### config.mk
export PLATFORM = ihp-sg13g2
export DESIGN_NAME = ins_mem_arbiter
export DESIGN_NICKNAME = d
export VERILOG_FILES = /design/src/rtl/ins_mem_arbiter.sv
export SDC_FILE = /design/constraint.sdc
export NUM_CORES = 1
export LEC_CHECK = 0
export CAP_MARGIN = 20
export CELL_PAD_IN_SITES_DETAIL_PLACEMENT = 1
export CELL_PAD_IN_SITES_GLOBAL_PLACEMENT = 1
export CORE_AREA = 18 18 114 117
export CTS_CLUSTER_DIAMETER = 120
export CTS_CLUSTER_SIZE = 5
export DETAILED_ROUTE_END_ITERATION = 16
export DIE_AREA = 0 0 132 135
export DONT_BUFFER_PORTS = 1
export PLACE_DENSITY_LB_ADDON = 0.1
export SYNTH_ARGS = -nofsm -noshare
export SYNTH_HDL_FRONTEND = slang
export SYNTH_SLANG_ARGS = --single-unit
### constraint.sdc
create_clock -name clk_i -period 1 [get_ports clk_i]
set_input_delay 0.2 -clock clk_i [delete_from_list [all_inputs] [get_ports clk_i]]
set_output_delay 0.2 -clock clk_i [all_outputs]
set_load 0.1 [all_outputs]
### src/rtl/ins_mem_arbiter.sv
// ins_mem_arbiter: round-robin sharing of instruction BRAM port B between fetch and loader
// Ports: clk_i/reset_i; fetch read port f_*; loader read/write port l_* with l_lock_i;
// BRAM port-B drive ins_mem_*_o and BRAM status/data ins_mem_rstb_busy_i, ins_mem_doutb_i.
module ins_mem_arbiter #(
  parameter int READ_LAT = 1
) (
  input  logic        clk_i,
  input  logic        reset_i,
  input  logic        f_req_i,
  input  logic [31:0] f_addr_i,
  output logic        f_gnt_o,
  output logic        f_rvalid_o,
  output logic [31:0] f_rdata_o,
  input  logic        l_req_i,
  input  logic        l_we_i,
  input  logic [31:0] l_addr_i,
  input  logic [31:0] l_wdata_i,
  output logic        l_gnt_o,
  output logic        l_rvalid_o,
  output logic [31:0] l_rdata_o,
  input  logic        l_lock_i,
  output logic        ins_mem_clkb_o,
  output logic        ins_mem_enb_o,
  output logic        ins_mem_rstb_o,
  output logic [3:0]  ins_mem_web_o,
  output logic [31:0] ins_mem_addrb_o,
  output logic [31:0] ins_mem_dinb_o,
  input  logic        ins_mem_rstb_busy_i,
  input  logic [31:0] ins_mem_doutb_i
);
  logic prio_q, prio_d;
  logic [READ_LAT-1:0] vld_q, own_q;
  logic f_el, l_el, wr, rd, tail;
  assign f_el = f_req_i & ~l_lock_i & ~reset_i & ~ins_mem_rstb_busy_i;
  assign l_el = l_req_i & ~reset_i & ~ins_mem_rstb_busy_i;
  // prio_q=1 means the loader wins a tie
  assign f_gnt_o = f_el & (~l_el | ~prio_q);
  assign l_gnt_o = l_el & (~f_el | prio_q);
  assign wr = l_gnt_o & l_we_i;
  assign rd = f_gnt_o | (l_gnt_o & ~l_we_i);
  always_comb prio_d = f_gnt_o ? 1'b1 : l_gnt_o ? 1'b0 : prio_q;
  assign ins_mem_clkb_o  = clk_i;
  assign ins_mem_rstb_o  = 1'b0;
  assign ins_mem_enb_o   = f_gnt_o | l_gnt_o;
  assign ins_mem_addrb_o = f_gnt_o ? f_addr_i : l_gnt_o ? l_addr_i : 32'h0;
  assign ins_mem_web_o   = {4{wr}};
  assign ins_mem_dinb_o  = wr ? l_wdata_i : 32'h0;
  // owner bit: 1 = loader; the oldest read sits at the top of the shift register
  assign tail       = vld_q[READ_LAT-1] & ~reset_i;
  assign f_rvalid_o = tail & ~own_q[READ_LAT-1];
  assign l_rvalid_o = tail & own_q[READ_LAT-1];
  assign f_rdata_o  = f_rvalid_o ? ins_mem_doutb_i : 32'h0;
  assign l_rdata_o  = l_rvalid_o ? ins_mem_doutb_i : 32'h0;
  always_ff @(posedge clk_i) begin
    if (reset_i) begin
      prio_q <= 1'b0;
      vld_q  <= '0;
      own_q  <= '0;
    end else begin
      prio_q <= prio_d;
      vld_q  <= (vld_q << 1) | READ_LAT'(rd);
      own_q  <= (own_q << 1) | READ_LAT'(l_gnt_o);
    end
  end
endmodule

==> flow_metrics.tcl, run 1 <==
set metrics [dict create \
    outcome "did not finish" \
    haltStage "3_5_place_dp" \
    tool.error "[ERROR DPL-0033] detailed placement checks failed during check placement." \
    globalplace.congestion 0.603 \
    syn_area_sq_um 3290 \
    ys_warn_count 1 \
    rows 25 \
    ys_seq_area_frac 0.0446 \
    start_util 0.365 \
    postSynthAreaPerCell_sq_um 11.1 \
    place_hpwl_mm 21.5 \
    fp.dieW_um 132 \
    synth_cell_types 25 \
    synth_seq_cells 3 \
    io_pins 274 \
    die_h_um 135 \
    syn_inst 296 \
    port_buffers 0 \
]
[logic make-up after synthesis]
family                 share of synthesized area
flip-flops                                0.0446
buffers and inverters                      0.241
AO/OA/AOI/OAI                             0.0942
AND/OR/NAND/NOR                            0.616
other                                    0.00441
[through the flow]
stage | TNS, ns | worst slack [ns] | area (sq um)
global placement | -8.43 | -0.157 | 8440
floorplan | -35.42 | -0.546 | 3680
[synth_stat cells (all sizes together)]
cell type,number,share of area
and3,1,0.0039
a22oi,1,0.0033
nor2b,4,0.013
tielo,1,0.0022
nand2b,2,0.0055
nand2,2,0.0055
nor4,32,0.19
tiehi,1,0.0022
buf,46,0.19
nand3,33,0.091
dfrbpq,3,0.045
nand4,32,0.11
inv,34,0.056
and2,65,0.18
nor3,1,0.0050
nor2,5,0.012
o21ai,33,0.091
==> inputs of run 2 (changes only) <==
==> config.mk (replaced) <==
export PLATFORM = ihp-sg13g2
export DESIGN_NAME = ins_mem_arbiter
export DESIGN_NICKNAME = d
export VERILOG_FILES = /design/src/rtl/ins_mem_arbiter.sv
export SDC_FILE = /design/constraint.sdc
export NUM_CORES = 1
export LEC_CHECK = 0
export CAP_MARGIN = 20
export CORE_AREA = 18 18 110 113
export DETAILED_ROUTE_END_ITERATION = 16
export DIE_AREA = 0 0 128 131
export DONT_BUFFER_PORTS = 1
export PLACE_DENSITY_LB_ADDON = 0.15
export SYNTH_ARGS = -nofsm -noshare
export SYNTH_HDL_FRONTEND = slang
export SYNTH_SLANG_ARGS = --single-unit
==> constraint.sdc (replaced) <==
create_clock -name clk_i -period 1.3 [get_ports clk_i]
set_input_delay 0.26 -clock clk_i [delete_from_list [all_inputs] [get_ports clk_i]]
set_output_delay 0.26 -clock clk_i [all_outputs]
set_load 0.1 [all_outputs]
==> flow_metrics.tcl, run 2 <==
set metrics [dict create \
    outcome "complete, but fails checks" \
    violations "setup timing" \
    syn_area_sq_um 3290 \
    nWellTaps 0 \
    postSynthAreaPerCell_sq_um 11.1 \
    finalMaxSlewViolations 0 \
    hold_violations 0 \
    final_antenna_net_count 0 \
    ys.flop_type "dfrbpq_1" \
    synth.area.top_cells "and2_1 18%, nor4_2 18%, nand4_1 11%" \
    criticalPathCategory "reg -> out" \
    p_leak_nw 202 \
    htreeDepth 1 \
    finalCritPeriodShare 1.11 \
    dieArea_sq_um 16800 \
    final_common_cell "buf_8" \
    ys_warn_count 1 \
    ys_seq_area_frac 0.0446 \
    drv_fanout 0 \
    drt-total-wl_mm 23.7 \
    max_stage_delay_ns 0.20 \
    final_cell_mix "155 x buf_8, 41 x and2_1, 37 x buf_1" \
    synth_top_area_frac 0.179 \
    post-route-min-period_ns 1.44 \
    slew_headroom 0.889 \
    crit_start "vld_q" \
    instances_no_fill 490 \
    cts_tree "done" \
    cap_violations 0 \
    fp.dieW_um 128 \
    ctsHoldBuffers 0 \
    cts_made_buffers 3 \
    crit_arrival_ns 1.18 \
    post-route-util 0.983 \
    crit_required_ns 1.04 \
    path_cells "nor2b_2, nor2b_2, buf_8, buf_1, and2_2, buf_16" \
    clockBufferDepth 2 \
    cts_root_buf "buf_4" \
    num_vias 3586 \
    grt_start_max_net_pins 38 \
    drtPass1Iterations 5 \
    crit_fanout 6 \
    hp-start "reset_i" \
    yosysMostFrequentCell "and2_1" \
    start_kind "flip-flop" \
    cts_sinks 3 \
    port_buffers 0 \
    grt_remaining_overflow 0 \
    synthToLayoutAreaGrowth_pct 148 \
    peakVddDrop_uv 2500 \
    placed_cells 456 \
    rsz0062_at_grt "yes" \
    p_total_mw 1.10 \
    io_pins 274 \
    grt_pass1_wl_mm 25.8 \
    globalplace.congestion 0.595 \
    reg.largest.list "own_q (1), prio_q (1), vld_q (1)" \
    max_freq_ghz 0.695 \
    place_hpwl_mm 16.1 \
    drive_gt1_frac 0.543 \
    drtIter0Drc 532 \
    hold_path.class "in -> reg" \
    worst_pin_slew_ns 0.278 \
    crit_path_frequent_cell "nor2b_2" \
    rows 24 \
    post-route-drc-count 0 \
    grt_usage 0.148 \
    num_antenna_cells 0 \
    fin_nets 626 \
    core-area_sq_um 8320 \
    post_drt_wl_per_cell_um 48.3 \
    yosys.area.top_type "and2_1" \
    synth_cell_types 25 \
    worst_slack_ns -0.138 \
    slowest_stage "nor2b_2" \
    synth_seq_cells 3 \
    setup_viol 101 \
    grt_pass1_vias 2788 \
    netlist_top_cells_count "65 x and2_1, 34 x inv_1, 33 x nand3_1, 33 x o21ai_1, 32 x nand4_1" \
    syn_inst 296 \
    die_h_um 131 \
    nFillCells 58 \
    start_util 0.396 \
    clk_pin_slew_ns 0.03 \
    critical_path.endpoint_type "primary output" \
    fin_skew_ns 0.000541 \
    r2r-start "prio_q" \
    powerDensity_nw_per_um2 134 \
    clkLatencyLatePin_ns 0.17 \
    antenna_found_initial 0 \
    viasPerCell 7.32 \
]
==> run 2: cell counts after synthesis <==
Identical to the previous run, type by type.
==> run 2: where the power goes <==
part           internal [mW]  switching, mW
combinational          0.331          0.505
clock                 0.0862         0.0440
sequential             0.130        0.00196
total                  0.547          0.551
==> run 2: metal layers <==
layer   share of wire  GRT usage  wire length, um  vias to the layer above
Metal1              -          -                -                     1397
Metal3           0.37      0.198             8770                      422
Metal2           0.48      0.405            11300                     1759
Metal4           0.15     0.0101             3550                        8
Metal5         0.0017          0               41                        -
==> run 2: final cells by class <==
| cell class | count | area (sq um) | area share |
|---|---|---|---|
| Clock inverter | 1 | 5.44 | 0.000666 |
| Inverter | 34 | 185 | 0.0226 |
| Sequential cell | 3 | 149 | 0.0182 |
| Clock buffer | 3 | 43.5 | 0.00533 |
| Tie cell | 4 | 29.0 | 0.00355 |
| Multi-Input combinational cell | 211 | 2450 | 0.300 |
| Timing Repair Buffer | 234 | 5310 | 0.650 |
==> run 2: stage by stage <==
step,cell area (sq um),hold WS (ns),setup TNS [ns],setup slack (ns)
floorplan,3470,0.310,-22.66,-0.366
global route,8180,0.130,-10.99,-0.201
global placement,7070,0.260,0,0.0322
CTS,7520,0.136,-1.00,-0.0586
finish,8180,0.155,-4.20,-0.138
detailed placement,7090,0.260,-2.70,-0.189
==> run 2: cell families (layout without fill, tap and decap cells) <==
kind of cell | Yosys count | after routing | synth area share
other | 2 | 4 | 0.00441
and+or+nand+nor | 177 | 177 | 0.616
AOI/OAI and AO/OA | 34 | 34 | 0.0942
buffers and inverters | 80 | 272 | 0.241
DFF | 3 | 3 | 0.0446
==> run 2: worst max-delay path: cells and delay by family (launching register included) <==
family	cells	cell delay [ns]
AND/OR/NAND/NOR	3	0.49
buffers and inverters	3	0.34
flip-flops	1	0.17
==> run 2: repair_timing <==
| action | 4_1_cts | 5_1_grt |
|---|---|---|
| setup endpoints to repair | 106 | 132 |
| resized for setup | 46 | 64 |
| hold endpoints to repair | 0 | 0 |
| pin swaps | 35 | 57 |
| setup buffers | 10 | 23 |
==> run 2: path summary, 6_finish.rpt <==
check / end / slack, ns / cells after the start
worst max-delay path: f_rdata_o[28] / -0.14 / 6
worst min-delay path: prio_q / 0.16 / 1
worst max register to register: vld_q / 0.53 / 4
worst min register to register: prio_q / 0.44 / 3
Note: power is estimated with default switching activity, not from simulation.
==> inputs of run 3 (changes only) <==
--- a/config.mk
+++ b/config.mk
@@ -11,6 +11,7 @@
 export DIE_AREA = 0 0 128 131
 export DONT_BUFFER_PORTS = 1
 export PLACE_DENSITY_LB_ADDON = 0.15
+export SKIP_LAST_GASP = 1
 export SYNTH_ARGS = -nofsm -noshare
 export SYNTH_HDL_FRONTEND = slang
 export SYNTH_SLANG_ARGS = --single-unit
==> constraint.sdc (replaced) <==
create_clock -name clk_i -period 1.3 [get_ports clk_i]
set_input_delay 0.26 -clock clk_i [delete_from_list [all_inputs] [get_ports clk_i]]
set_output_delay 0.26 -clock clk_i [all_outputs]
set_load 0.01 [all_outputs]
==> flow_metrics.tcl, run 3 (synthesis gave the netlist of run 2 again) <==
set metrics [dict create \
    outcome "complete, no violations" \
    grt_pass1_wl_mm 16.8 \
    port_buffers 0 \
    worst_slack_ns 0.0649 \
    post-route-drc-count 0 \
    tns_ns 0 \
    drtPass1Iterations 4 \
    final_antenna_net_count 0 \
    fin_nets 459 \
    drv_fanout 0 \
    max_freq_ghz 0.810 \
    instances_no_fill 323 \
    post_drt_wl_per_cell_um 37.4 \
    antenna_found_initial 0 \
    drtIter0Drc 187 \
    slew_headroom 0.876 \
    cts_root_buf "buf_4" \
    grt_remaining_overflow 0 \
    cts_sinks 3 \
    criticalPathCategory "reg -> out" \
    die_h_um 131 \
    clk_pin_slew_ns 0.03 \
    placed_cells 317 \
    dieArea_sq_um 16800 \
    start_util 0.396 \
    final_common_cell "and2_1" \
    core-area_sq_um 8320 \
    clockBufferDepth 2 \
    peakVddDrop_uv 902 \
    finalCritPeriodShare 0.950 \
    cts_made_buffers 3 \
    nWellTaps 0 \
    hold_violations 0 \
    clkLatencyLatePin_ns 0.15 \
    num_vias 2134 \
    crit_arrival_ns 0.98 \
    final_cell_mix "63 x and2_1, 36 x buf_1, 35 x inv_1" \
    io_pins 274 \
    drt-total-wl_mm 12.1 \
    globalplace.congestion 0.598 \
    cts_tree "done" \
    crit_fanout 8 \
    fin_skew_ns 0.00232 \
    critical_path.endpoint_type "primary output" \
    num_antenna_cells 0 \
    fp.dieW_um 128 \
    ctsHoldBuffers 0 \
    cap_violations 0 \
    grt_usage 0.0903 \
    viasPerCell 6.61 \
    grt_pass1_vias 2099 \
    setup_viol 0 \
    reg2reg_slack_ns 0.52 \
    finalMaxSlewViolations 0 \
    rsz0062_at_grt "yes" \
    drive_gt1_frac 0.217 \
    htreeDepth 1 \
    powerDensity_nw_per_um2 140 \
    place_hpwl_mm 10.8 \
    start_kind "flip-flop" \
    hold_path.class "in -> reg" \
    synthToLayoutAreaGrowth_pct 7.93 \
    pre_cts_ws_ns 0.000179 \
    post-route-min-period_ns 1.24 \
    rows 24 \
    reg.largest.list "own_q (1), prio_q (1), vld_q (1)" \
    crit_required_ns 1.04 \
    p_leak_nw 308 \
    grt_start_max_net_pins 38 \
    worst_pin_slew_ns 0.311 \
]
run 3: layer usage:
layer | GRT usage | routed length [um] | part of all wire
Metal2 | 0.221 | 6070 | 0.50
Metal3 | 0.147 | 5720 | 0.47
Metal4 | 0 | 277 | 0.023
Metal5 | 0 | 7 | 0.00058
run 3: cell type report:
cell class | instances | area (sq um)
Multi-Input combinational cell | 211 | 2350
Sequential cell | 3 | 147
Clock inverter | 1 | 5.44
Fill cell | 568 | 4760
Timing Repair Buffer | 67 | 797
Clock buffer | 3 | 43.5
Tie cell | 4 | 29.0
Inverter | 34 | 185
run 3: through the flow:
stage	area [sq um]	total power, mW	hold WS, ns	utilization
final	3560	0.497	0.160	0.428
after global routing	3560	0.533	0.156	0.428
after global placement	3460	0.373	0.260	0.416
after CTS	3530	0.498	0.157	0.424
after floorplan	3310	0.368	0.310	-
after detailed placement	3460	0.375	0.260	0.416
run 3: path summary, 6_finish.rpt:
| check | start | to | depth (start not counted) |
|---|---|---|---|
| max | vld_q | f_rdata_o[27] | 7 |
| min | reset_i | prio_q | 1 |
| max reg2reg | prio_q | vld_q | 4 |
| min reg2reg | prio_q | prio_q | 2 |
run 3: where the power goes:
part | internal (mW) | switching, mW
Combinational | 0.0924 | 0.154
Sequential | 0.130 | 0.00147
Clock | 0.0860 | 0.0332
Total | 0.308 | 0.189
run 3: critical path, cell delays in order (launching register included):
cell and delay (ns):
dfrbpq_1 0.17, nor2b_2 0.10, nor2b_2 0.12, buf_8 0.10, buf_16 0.07, buf_8 0.07, buf_8 0.07, and2_1 0.12
run 3: timing repair:
item                       in CTS  in global routing
setup buffers                   1                  1
setup endpoints to repair      23                 23
pin swaps                       0                  2
gates resized for setup         3                  7
hold endpoints to repair        0                  0
==> inputs of run 4 (changes only) <==
==> constraint.sdc (replaced) <==
create_clock -name clk_i -period 1.5 [get_ports clk_i]
set_input_delay 0.3 -clock clk_i [delete_from_list [all_inputs] [get_ports clk_i]]
set_output_delay 0.3 -clock clk_i [all_outputs]
set_load 0.01 [all_outputs]
==> flow_metrics.tcl, run 4 (synthesis gave the netlist of run 2 again) <==
set metrics [dict create \
    cts_made_buffers 3 \
    holdWs_ns 0.204 \
    rsz0062_at_grt "no" \
    place_hpwl_mm 10.8 \
    num_vias 2092 \
    antenna_found_initial 0 \
    crit_required_ns 1.20 \
    p_leak_nw 316 \
    rr_endpoint "vld_q" \
    cts_sinks 3 \
    reg.largest.list "own_q (1), prio_q (1), vld_q (1)" \
    ctsHoldBuffers 0 \
    powerDensity_nw_per_um2 123 \
    grt_usage 0.0926 \
    clk_pin_slew_ns 0.03 \
    fin_nets 453 \
    hold_path.class "in -> reg" \
    cts_root_buf "buf_4" \
    criticalPathCategory "reg -> out" \
    num_antenna_cells 0 \
    die_h_um 131 \
    fin_skew_ns 0.00127 \
    hold_path_depth 1 \
    critical_path.endpoint_type "primary output" \
    drtPass1Iterations 4 \
    setup.worst_path.end "l_rdata_o[28]" \
    tns_ns 0 \
    core-area_sq_um 8320 \
    final_common_cell "and2_1" \
    start_kind "flip-flop" \
    post-route-drc-count 0 \
    r2r-start "prio_q" \
    crit_fanout 8 \
    crit_arrival_ns 1.11 \
    final_cell_mix "65 x and2_1, 35 x inv_1, 33 x o21ai_1, 33 x nand3_1, 33 x buf_1" \
    nFillCells 571 \
    outcome "complete, no violations" \
    reg2reg_slack_ns 0.62 \
    rows 24 \
    io_pins 274 \
    viasPerCell 6.60 \
    worst_pin_slew_ns 0.313 \
    drtIter0Drc 179 \
    peakVddDrop_uv 1710 \
    drv_fanout 0 \
    cts_tree "done" \
    max_freq_ghz 0.708 \
    r2r_cells 4 \
    grt_pass1_vias 2163 \
    placed_cells 313 \
    crit_start "vld_q" \
    hold_violations 0 \
    cap_violations 0 \
    instances_no_fill 317 \
    grt_pass1_wl_mm 17.2 \
    slew_headroom 0.875 \
    fp.dieW_um 128 \
    post_drt_wl_per_cell_um 38.4 \
    synthToLayoutAreaGrowth_pct 3.58 \
    finalMaxSlewViolations 0 \
    clkLatencyLatePin_ns 0.15 \
    final_antenna_net_count 0 \
    grt_start_max_net_pins 38 \
    clockBufferDepth 2 \
    nWellTaps 0 \
    drt-total-wl_mm 12.2 \
    grt_remaining_overflow 0 \
    post-route-min-period_ns 1.41 \
    setup_viol 0 \
    globalplace.congestion 0.601 \
    dieArea_sq_um 16800 \
    port_buffers 0 \
    start_util 0.396 \
    drive_gt1_frac 0.202 \
    finalCritPeriodShare 0.942 \
    htreeDepth 1 \
]
## run 4: through the flow
stage	util	instance area, sq um	worst slack [ns]	total power, mW
final	0.410	3410	0.0869	0.421
after global routing	0.410	3410	0.00698	0.455
after CTS	0.410	3410	0.0846	0.424
after detailed placement	0.404	3360	0.0710	0.318
after global placement	0.404	3360	0.108	0.316
after floorplan	-	3310	0.229	0.319
## run 4: worst max-delay path, stage by stage, from the launching register on
cell and delay [ns]:
dfrbpq_1 0.17, nor2b_1 0.11, and2_1 0.16, buf_8 0.11
buf_8 0.08, buf_8 0.07, buf_2 0.10, and2_1 0.15
## run 4: metal layers
| layer | global-route usage | vias up | wire length [um] |
|---|---|---|---|
| Metal5 | 0 | - | 0 |
| Metal3 | 0.154 | 36 | 5860 |
| Metal1 | - | 1052 | - |
| Metal2 | 0.223 | 1004 | 6180 |
| Metal4 | 0 | 0 | 131 |
## run 4: power by group
part           switching [mW]  internal, mW
Combinational           0.133        0.0714
Clock                  0.0277        0.0745
Sequential            0.00137         0.113
## run 4: layout make-up
| cell class | instances | area [sq um] | share of cell area |
|---|---|---|---|
| flip-flops and latches | 3 | 147 | 0.0431 |
| repair buffers | 61 | 660 | 0.194 |
| inverters | 34 | 185 | 0.0542 |
| clock buffers | 3 | 43.5 | 0.0128 |
| multi-input cells | 211 | 2340 | 0.686 |
| tie cells | 4 | 29.0 | 0.00851 |
| clock inverters | 1 | 5.44 | 0.00159 |
## run 4: worst min-delay path by stage
stage                     startpoint             end  slack, ns
after floorplan               prio_q          prio_q       0.31
after global placement         clk_i  ins_mem_clkb_o       0.30
after detailed placement       clk_i  ins_mem_clkb_o       0.30
after CTS                    reset_i          prio_q       0.20
after global routing         reset_i          prio_q       0.20
final                        reset_i          prio_q       0.20
## run 4: timing repair
item | in CTS | in global routing
endpoints found under the setup margin | 1 | 0
setup buffers | 0 | 0
gates resized for setup | 1 | 0
hold endpoints to repair | 0 | 0
